File: src/rtl/event_monitor_pkg.sv
// Shared types, parameter limits and helpers for the event monitor.
package event_monitor_pkg;

    typedef enum logic [1:0] {
        MODE_OFF  = 2'b00,
        MODE_RISE = 2'b01,
        MODE_FALL = 2'b10,
        MODE_BOTH = 2'b11
    } edge_mode_e;

    typedef enum logic {
        ARM_FILL  = 1'b0,
        ARM_ARMED = 1'b1
    } arm_state_e;

    localparam int NUM_CH_MIN      = 1;
    localparam int NUM_CH_MAX      = 32;
    localparam int CNT_W_MIN       = 2;
    localparam int CNT_W_MAX       = 32;
    localparam int SYNC_STAGES_MIN = 2;
    localparam int SYNC_STAGES_MAX = 4;
    localparam int FILL_CNT_W      = 3;

    // Largest value a CNT_W-bit counter can hold before it saturates.
    function automatic logic [31:0] cnt_max(input int w);
        if (w >= 32)
            return 32'hFFFF_FFFF;
        else
            return (32'd1 << w) - 32'd1;
    endfunction

endpackage

File: src/rtl/event_monitor_chan.sv
// One monitor channel: synchroniser, edge detect, qualifier, saturating counter and sticky flags.
module event_chan
    import event_monitor_pkg::*;
#(
    parameter int CNT_W       = 8,
    parameter int SYNC_STAGES = 2
) (
    input  logic             clk,
    input  logic             reset,
    input  logic             armed,
    input  logic             sig_in,
    input  logic             qual_en,
    input  logic [1:0]       mode,
    input  logic             clr,
    output logic             evt_hit,
    output logic             evt_pulse,
    output logic             pending,
    output logic [CNT_W-1:0] count,
    output logic             overflow
);

    localparam logic [CNT_W-1:0] CNT_MAX = CNT_W'(cnt_max(CNT_W));

    logic [SYNC_STAGES-1:0] sync_reg;
    logic                   prev_reg;
    logic                   evt_pulse_reg;
    logic                   pending_reg, pending_next;
    logic [CNT_W-1:0]       count_reg, count_next;
    logic                   overflow_reg, overflow_next;

    logic       sync_s;
    logic       rise, fall, edge_match;
    edge_mode_e mode_e;

    assign sync_s = sync_reg[SYNC_STAGES-1];
    assign rise   = sync_s & ~prev_reg;
    assign fall   = ~sync_s & prev_reg;
    assign mode_e = edge_mode_e'(mode);

    always_comb begin
        edge_match = 1'b0;
        case (mode_e)
            MODE_RISE: edge_match = rise;
            MODE_FALL: edge_match = fall;
            MODE_BOTH: edge_match = rise | fall;
            default:   edge_match = 1'b0;
        endcase
    end

    assign evt_hit = armed & qual_en & edge_match;

    // A qualified event in the same cycle as a clear wins: the channel restarts at one.
    always_comb begin
        pending_next  = pending_reg;
        count_next    = count_reg;
        overflow_next = overflow_reg;
        if (clr) begin
            pending_next  = evt_hit;
            count_next    = evt_hit ? CNT_W'(1) : '0;
            overflow_next = 1'b0;
        end else if (evt_hit) begin
            pending_next = 1'b1;
            if (count_reg == CNT_MAX)
                overflow_next = 1'b1;
            else
                count_next = count_reg + CNT_W'(1);
        end
    end

    always_ff @(posedge clk or posedge reset) begin
        if (reset) begin
            sync_reg      <= '0;
            prev_reg      <= 1'b0;
            evt_pulse_reg <= 1'b0;
            pending_reg   <= 1'b0;
            count_reg     <= '0;
            overflow_reg  <= 1'b0;
        end else begin
            sync_reg      <= {sync_reg[SYNC_STAGES-2:0], sig_in};
            prev_reg      <= sync_s;
            evt_pulse_reg <= evt_hit;
            pending_reg   <= pending_next;
            count_reg     <= count_next;
            overflow_reg  <= overflow_next;
        end
    end

    assign evt_pulse = evt_pulse_reg;
    assign pending   = pending_reg;
    assign count     = count_reg;
    assign overflow  = overflow_reg;

endmodule

File: src/rtl/event_monitor.sv
// Multi-channel edge/event monitor: shared arm FSM, per-channel monitors and a registered any-event flag.
module event_monitor
    import event_monitor_pkg::*;
#(
    parameter int NUM_CH      = 4,
    parameter int CNT_W       = 8,
    parameter int SYNC_STAGES = 2
) (
    input  logic                    clk,
    input  logic                    reset,
    input  logic [NUM_CH-1:0]       sig_in,
    input  logic [NUM_CH-1:0]       qual_en,
    input  logic [2*NUM_CH-1:0]     mode,
    input  logic [NUM_CH-1:0]       clr,
    output logic [NUM_CH-1:0]       evt_pulse,
    output logic [NUM_CH-1:0]       pending,
    output logic [CNT_W*NUM_CH-1:0] count,
    output logic [NUM_CH-1:0]       overflow,
    output logic                    any_evt,
    output logic                    armed
);

    if (NUM_CH < NUM_CH_MIN || NUM_CH > NUM_CH_MAX ||
        CNT_W < CNT_W_MIN || CNT_W > CNT_W_MAX ||
        SYNC_STAGES < SYNC_STAGES_MIN || SYNC_STAGES > SYNC_STAGES_MAX) begin : g_param_err
        $error("event_monitor: parameter out of range");
    end

    arm_state_e            state_reg, state_next;
    logic [FILL_CNT_W-1:0] fill_cnt_reg, fill_cnt_next;
    logic                  any_evt_reg;
    logic [NUM_CH-1:0]     evt_hit;

    // Hold detection off until the synchroniser and previous-value flop carry real input levels.
    always_comb begin
        state_next    = state_reg;
        fill_cnt_next = fill_cnt_reg;
        case (state_reg)
            ARM_FILL: begin
                if (fill_cnt_reg == FILL_CNT_W'(SYNC_STAGES))
                    state_next = ARM_ARMED;
                else
                    fill_cnt_next = fill_cnt_reg + FILL_CNT_W'(1);
            end
            default: state_next = ARM_ARMED;
        endcase
    end

    always_ff @(posedge clk or posedge reset) begin
        if (reset) begin
            state_reg    <= ARM_FILL;
            fill_cnt_reg <= '0;
        end else begin
            state_reg    <= state_next;
            fill_cnt_reg <= fill_cnt_next;
        end
    end

    assign armed = (state_reg == ARM_ARMED);

    for (genvar gi = 0; gi < NUM_CH; gi++) begin : g_chan
        event_chan #(
            .CNT_W       (CNT_W),
            .SYNC_STAGES (SYNC_STAGES)
        ) u_chan (
            .clk       (clk),
            .reset     (reset),
            .armed     (armed),
            .sig_in    (sig_in[gi]),
            .qual_en   (qual_en[gi]),
            .mode      (mode[2*gi +: 2]),
            .clr       (clr[gi]),
            .evt_hit   (evt_hit[gi]),
            .evt_pulse (evt_pulse[gi]),
            .pending   (pending[gi]),
            .count     (count[CNT_W*gi +: CNT_W]),
            .overflow  (overflow[gi])
        );
    end

    always_ff @(posedge clk or posedge reset) begin
        if (reset)
            any_evt_reg <= 1'b0;
        else
            any_evt_reg <= |evt_hit;
    end

    assign any_evt = any_evt_reg;

endmodule

File: config.mk
export PLATFORM = ihp-sg13g2
export DESIGN_NAME = event_monitor
export DESIGN_NICKNAME = d
export VERILOG_FILES = /design/src/rtl/event_monitor_pkg.sv /design/src/rtl/event_monitor_chan.sv /design/src/rtl/event_monitor.sv
export SDC_FILE = /design/constraint.sdc
export NUM_CORES = 1
export LEC_CHECK = 0
export BUFFER_PORTS_ARGS = -buffer_cell sg13g2_buf_2
export CORE_AREA = 24 24 147 150
export DETAILED_ROUTE_END_ITERATION = 16
export DIE_AREA = 0 0 171 174
export MAX_ROUTING_LAYER = Metal4
export PLACE_DENSITY_LB_ADDON = 0.15
export SETUP_SLACK_MARGIN = 0.5
export SLEW_MARGIN = 0
export SYNTH_ARGS = -nofsm -noshare
export SYNTH_HDL_FRONTEND = slang
export SYNTH_HIERARCHICAL = 1
export SYNTH_SLANG_ARGS = --single-unit
export TNS_END_PERCENT = 1
File: constraint.sdc
create_clock -name clk -period 2.4 [get_ports clk]
set_input_delay 0.6 -clock clk [delete_from_list [all_inputs] [get_ports clk]]
set_output_delay 0.6 -clock clk [all_outputs]
set_load 0.02 [all_outputs]
* Word-level counts from Yosys, hierarchy flattened
Cells that the tools add are included.
** Word-level totals
- Register bits :: 61
- Bits of input ports :: 22
- Output and inout port bits :: 46
- Logic and storage cells :: 143
** Cells by class
- Add/sub/neg operators :: 5
- Eq/ne operators :: 21
- Multiplexer cells :: 42
- Bitwise logic cells :: 30
- Reductions and logical operators :: 18
** Operators by type and width (number)
- $mux 8 :: 12
- $add 8x1->8 const B :: 4
- $eq 8x8->1 const B :: 4
- $mux 1 :: 26
- $reduce_and 2->1 :: 9
- $and 1x1->1 :: 16
- $eq 2x2->1 const B :: 8
- $reduce_bool 2->1 :: 8
- $pmux 1 s3 :: 4
- $not 1->1 :: 10
- $eq 2x1->1 const B :: 4
- $ne 2x2->1 const B :: 4
- $or 1x1->1 :: 4
- $reduce_or 4->1 :: 1
- $add 3x1->3 const B :: 1
- $eq 3x2->1 const B :: 1

* Longest topological paths before layout
Gate-level depths: netlist of run 1.
- Depth after elaboration :: 7
- Depth in mapped cells :: 6
- Depth with buffers taken out :: 5

* Modules after synthesis
Netlist of run 1, hierarchy kept.
** By module, submodules not included
- event_chan :: instances 4, cells each 64, area each 1197.5 sq um, seq. area each 685.8 sq um
- event_monitor :: instances 1, cells each 17, area each 368.3 sq um, seq. area each 244.9 sq um

* Worst setup path after synthesis of run 1
No wires, ideal clock.
- Kind :: input -> register
- From :: input mode[1]
- To :: register g_chan[0].u_chan.count_reg[3]
- Library setup time :: 138 ps
- Arrival :: 1223 ps
- Data required time :: 2262 ps
- Slack :: 1039 ps
- Stages on the path :: 6
- Path buffers :: 1
- Path through :: nand3b_1 > a21o_2 > inv_4 > buf_8 > nand4_1 > a221oi_1
** Between the ends
- Longest elaborated chain between the ends :: 5
- Elaborated cells on any way between the ends :: 7
- Those cells by class :: eq/ne (3); mux (1); bitwise (1); reduce/logical (2)
** RTL lines
- from (decl) :: RTL line event_monitor.sv:13 : input logic [2*NUM_CH-1:0] mode,
- $eq 2x2->1 or $eq 2x1->1 (tied branches) :: RTL line event_monitor_chan.sv:42 : case (mode_e)
- $pmux 1 s3 (*) :: RTL line event_monitor_chan.sv:42
- $and 1x1->1 (*) :: RTL line event_monitor_chan.sv:50 : assign evt_hit = armed & qual_en & edge_match;
- via evt_hit[0] :: RTL line event_monitor.sv:32 : logic [NUM_CH-1:0] evt_hit;
- $reduce_bool 2->1 (no line) (*)
- $reduce_and 2->1 (no line) (*)
- to (signal assigned) :: RTL line event_monitor_chan.sv:83 : count_reg <= count_next;
- to (decl) :: RTL line event_monitor_chan.sv:28 : logic [CNT_W-1:0] count_reg, count_next;
The timed path passes the listed nets; every way through them passes the cells marked *.
A chain may end at the register's enable or synchronous reset.

* Final worst setup path of run 1
- From :: register state_reg, in the netlist armed
- To :: output armed
** RTL lines
- from (decl) :: RTL line event_monitor.sv:29 : arm_state_e state_reg, state_next;
- from (signal assigned) :: RTL line event_monitor.sv:54 : state_reg <= state_next;
- to (decl) :: RTL line event_monitor.sv:20 : output logic armed
No word-level cell between the ends.

==> results.json, run 1 <==
{
  "status": "finished with violations",
  "violations": "max-fanout violations",
  "tns_ps": 0,
  "crit_chain": "buf_2",
  "grt_pass1_vias": 2337,
  "ys_seq_elements": 61,
  "worst_slew_pin_slew_ps": 217,
  "fin_util_pct": 41.5,
  "seqCellArea_um2": 2990,
  "grt_max_degree": 17,
  "synthMostInstantiatedCell": "dfrbpq_1",
  "min_path_cells": 0,
  "r2r_start": "armed",
  "crit_slowest_cell": "dfrbpq_1",
  "synth_top_area_share_pct": 57.9,
  "clkLatencyLatePin_ps": 330,
  "cts_hold_buffers": 0,
  "metal2_length_um": 5420,
  "clock-sinks": 61,
  "fp.dieH_um": 174,
  "avgSynthCellArea_um2": 18.9,
  "worstSetupEndpointType": "output port",
  "vias_per_cell": 6.00,
  "multiInputGateArea_um2": 1880,
  "peakVddDrop_v": 0.00808,
  "clockRootBuffer": "buf_4",
  "dpl_cell_area_um2": 5760,
  "maxCapViolations": 0,
  "die_w_um": 171,
  "diodes": 0,
  "route.metal4.wl_um": 32,
  "stdcell_area_um2": 6170,
  "synthTopCellsByCount": "dfrbpq_1, inv_1, a21oi_1, and4_1, nor2_1",
  "drive_gt1_share_pct": 25.0,
  "gp_congestion": 0.600,
  "power.leakage_uw": 0.574,
  "worstSetupPathType": "flop to output port",
  "fin_crit_ps": 1350,
  "r2r-end": "g_chan[2].u_chan/count[3]",
  "cts_tree": "done",
  "wirelength_um": 10000,
  "powerDensity_nw_per_um2": 372,
  "ant_nets": 0,
  "ys.flop_type": "dfrbpq_1",
  "synth.distinct_cells": 24,
  "yosysTopAreaCell": "dfrbpq_1",
  "clk_pin_slew_ps": 30,
  "largest_reg_flops": 32,
  "hp-class": "flop to flop",
  "hp-start": "g_chan[2].u_chan/sync_reg[0]",
  "post-route-period-util_pct": 56.2,
  "hold_path_end": "g_chan[2].u_chan/sync_reg[1]",
  "yosys-top-cells-area": "dfrbpq_1, and4_1, a21oi_1",
  "drtIter0Drc": 77,
  "crit_buf_inv": 1,
  "cts.path.max_buffers": 2,
  "area_delta_synth_final_pct": 19.6,
  "taps": 0,
  "maxSlewViolCount": 0,
  "critPathMaxFanout": 7,
  "grt_pass1_wl_um": 15300,
  "syn_area_um2": 5160,
  "arrival_ps": 750,
  "dr_wl_metal3_um": 4580,
  "clock_skew_ps": 3.82,
  "seq_area_frac_synth_pct": 57.9,
  "drcViolationCount": 0,
  "synthesis.instances": 273,
  "grt_antenna_before_repair": 0,
  "nets": 389,
  "die_area_um2": 29800,
  "rows": 32,
  "critPathTopFamily": "flip-flops",
  "drt-wirelength-per-cell_um": 27.3,
  "rsz0062_at_grt": "false",
  "cts.htree.levels": 4,
  "highest_layer": "Metal4",
  "cts_setup_buffers": 0,
  "rrSetupSlack_ps": 1060,
  "whs_ps": 193,
  "setup_viol": 0,
  "relSlewSlack_pct": 91.3,
  "numCtsBuffers": 17,
  "cts_resized": 0,
  "fill_cells": 926,
  "finalHoldViolCount": 0,
  "core-area_um2": 14900,
  "drv_fanout": 1,
  "required_ps": 1800,
  "cp_slowest_stage_delay_ps": 270,
  "grt_use_total_pct": 6.49,
  "hpwlAfterDp_um": 7700,
  "portBuffers": 67,
  "initial_core_util_pct": 34.7,
  "dr.pass1.iters": 4,
  "ios": 68,
  "yosysWarningCount": 7,
  "worstSetupStartpointType": "flop",
  "synth_nets": 295,
  "r2r_cells": 7,
  "clock.fmax_ghz": 0.741,
  "grt_overflow": 0,
  "num_vias": 2209
}
[layer usage]
layer,track usage [%],vias to the layer above
Metal3,7.62,8
Metal2,11.6,997
Metal5,-,-
Metal4,0,0
Metal1,-,1204
[metrics by stage]
stage	instances	setup slack [ps]	power, µW
finish	368	1050	2290
global placement	348	828	1510
global route	368	934	2370
floorplan	273	1040	1470
CTS	368	1000	2320
detailed placement	348	782	1520
[worst max path at each step]
stage / from / endpoint / slack, ps / depth (start not counted)
2_1_floorplan: mode[1] / g_chan[0].u_chan/count[3] / 1040 / 6
3_3_place_gp: mode[3] / g_chan[1].u_chan/count[3] / 830 / 7
3_5_place_dp: mode[3] / g_chan[1].u_chan/count[3] / 780 / 7
4_1_cts: armed / armed / 1000 / 1
5_1_grt: armed / g_chan[2].u_chan/count[3] / 930 / 7
6_report: armed / armed / 1050 / 1
[cell families (layout without fill, tap and decap cells)]
logic type | after synthesis | after routing | share of synthesized area [%]
flip-flops | 61 | 61 | 57.9
AND/OR/NAND/NOR | 126 | 126 | 24.6
multiplexers | 8 | 8 | 2.81
buffers and inverters | 34 | 129 | 5.56
XOR/XNOR | 2 | 2 | 0.563
AO/OA/AOI/OAI | 42 | 42 | 8.58
[cell usage in the layout (no fill, tap or decap), drive strengths merged]
cell type and instances:
buf 100, dfrbpq 61, inv 29, and4 20, a21oi 20, nor2 17
nand2 16, and2 13, nand3 12, nand4 12, nor2b 12, nand3b 9
o21ai 9, a21o 9, nor3 8, mux2 8, and3 4, a221oi 4
xnor2 2, nand2b 2, or4 1
[area by class of cell]
class	count	share of cell area, %
Sequential cell	61	48.5
Multi-Input combinational cell	178	30.5
Timing Repair Buffer	83	11.7
Clock buffer	17	6.35
Inverter	26	2.65
Clock inverter	3	0.265
[where the power goes]
part,switching (µW),total (µW),internal (µW)
Combinational,55.7,91.5,35.8
Sequential,12.4,1410,1390
Clock,287,792,505
Total,355,2290,1940
Note: power is estimated with default switching activity, not from simulation.
==> run 2, diff against run 1 <==
Clock period 2.4 ns to 1.1 ns, I/O delays scaled along.
==> run 2 against run 1 <==
Against the previous run: the run still ends with max-fanout violations unresolved; highest routed layer unchanged; core utilization up 8.8 points; wire length up 11%; non-clock buffer count up 54; sequential cell count unchanged; sequential power up 120%; hold slack worse by 160 ps.
==> results.json, run 2 (synthesized netlist as in run 1, its figures left out) <==
{
  "status": "finished with violations",
  "violations": "max-fanout violations",
  "required_ps": 1300,
  "ant_nets": 0,
  "layout_common_cells": "buf_8, buf_1, buf_2",
  "initial_core_util_pct": 34.7,
  "clock.fmax_ghz": 1.01,
  "cts_tree": "done",
  "clk_pin_slew_ps": 30,
  "clock_skew_ps": 5.03,
  "relSlewSlack_pct": 91.8,
  "worstSetupEndpointType": "flop",
  "dr.pass1.iters": 6,
  "drv_fanout": 1,
  "grt_pass1_wl_um": 18000,
  "clockPowerShare_pct": 36.1,
  "vias_per_cell": 5.69,
  "rows": 32,
  "clockRootBuffer": "buf_4",
  "critPathMaxFanout": 7,
  "dp.cells": 375,
  "peakVddDrop_v": 0.0208,
  "drive_gt1_share_pct": 35.5,
  "wirelength_um": 11200,
  "finalHoldViolCount": 0,
  "grt_use_total_pct": 7.40,
  "drtIter0Drc": 125,
  "nets": 443,
  "pwr-share-comb_pct": 5.7,
  "arrival_ps": 1180,
  "internal_power_uw": 4430,
  "power.leakage_uw": 0.526,
  "taps": 0,
  "largest_reg_flops": 32,
  "rrSetupSlack_ps": 110,
  "worstSetupPathType": "flop to flop",
  "grt_pass1_vias": 2686,
  "tns_ps": 0,
  "hold_path_end": "g_chan[1].u_chan/sync_reg[0]",
  "min_path_cells": 1,
  "num_vias": 2471,
  "die_w_um": 171,
  "pwr-share-seq_pct": 58.2,
  "final_common_cell": "buf_8",
  "grt_max_degree": 17,
  "crit_chain": "and4_1 > and4_1 > a21oi_1 > nor3_1",
  "hp-start": "sig_in[1]",
  "worst_slew_pin_slew_ps": 205,
  "drcViolationCount": 0,
  "finalNonFillerCells": 434,
  "hp-class": "input port to flop",
  "switchingPower_uw": 848,
  "gp_congestion": 0.601,
  "cp_slowest_stage_delay_ps": 270,
  "crit_slowest_cell": "and4_1",
  "grt_overflow": 0,
  "fill_cells": 853,
  "ios": 68,
  "fin_crit_ps": 986,
  "portBuffers": 67,
  "startpoint": "g_chan[3].u_chan/count[3]",
  "worstSetupStartpointType": "flop",
  "post-route-period-util_pct": 89.7,
  "maxSlewViolCount": 0,
  "critPathTopFamily": "simple AND/OR/NAND/NOR gates",
  "maxCapViolations": 0,
  "r2r_start": "g_chan[3].u_chan/count[3]",
  "r2r_cells": 4,
  "power_uw": 5280,
  "diodes": 0,
  "swShare_pct": 16.1,
  "crit_buf_inv": 0,
  "grt_antenna_before_repair": 0,
  "numCtsBuffers": 17,
  "core-area_um2": 14900,
  "setup_viol": 0,
  "hpwlAfterDp_um": 8140,
  "r2r-end": "g_chan[3].u_chan/count[5]",
  "die_area_um2": 29800,
  "powerDensity_nw_per_um2": 706,
  "clock-sinks": 61,
  "rsz0062_at_grt": "true",
  "cts.path.max_buffers": 2,
  "cts.htree.levels": 4,
  "area_delta_synth_final_pct": 44.8,
  "drt-wirelength-per-cell_um": 25.8,
  "fp.dieH_um": 174,
  "path_common_cell": "and4_1",
  "clkLatencyLatePin_ps": 330
}
-- run 2: cell count changes in the layout (fill, tap and decap cells not counted), sizes merged --
cell         delta
buf            +63
dlygate4sd3     +3
-- run 2: worst max-delay path by stage --
stage	end	slack (ps)	cells past startpoint
floorplan	g_chan[0].u_chan/count[3]	80	6
global placement	g_chan[0].u_chan/count[3]	20	6
detailed placement	g_chan[0].u_chan/count[3]	10	6
CTS	count[28]	130	2
global route	count[10]	80	2
finish	g_chan[3].u_chan/count[5]	110	4
-- run 2: area by class of cell --
class                      instances  area, µm²  area share (%)
sequential                        61       3040            40.6
multi-input combinational        178       1910            25.6
timing repair buffer             137       1870            25.0
clock buffer                      29        479            6.41
inverter                          26        163            2.19
clock inverter                     3       16.3           0.219
-- run 2: what timing repair did --
item	CTS	global route
hold endpoints to repair	0	3
setup buffers	17	7
pin swaps	7	6
gates resized for setup	97	6
cloned	0	0
endpoints found under the setup margin	95	95
hold buffers	0	3
-- run 2: power groups by stage --
stage | clock [µW] | sequential (µW) | combinational, µW
final | 1900 | 3070 | 301
after global routing | 2070 | 3070 | 331
after CTS | 1960 | 3070 | 297
after detailed placement | 0 | 3090 | 237
after global placement | 0 | 3090 | 236
after floorplan | 0 | 3110 | 94.0
-- run 2: through the flow --
stage / hold WS (ps) / setup slack [ps] / util [%] / cell area (µm²)
2_1_floorplan: 184 / 77.2 / - / 5160
6_report: 37.5 / 114 / 50.3 / 7470
3_3_place_gp: 185 / 24.8 / 40.4 / 6000
5_1_grt: 1.27 / 81.2 / 50.3 / 7470
4_1_cts: 13.3 / 129 / 49.5 / 7360
3_5_place_dp: 184 / 10.2 / 40.4 / 6000
-- run 2: per-layer routing --
layer | vias to the layer above | track usage [%] | wire [µm]
Metal1 | 1330 | - | -
Metal2 | 1119 | 13.7 | 6360
Metal3 | 22 | 8.27 | 4720
Metal4 | 0 | 0 | 92
Metal5 | - | - | 0
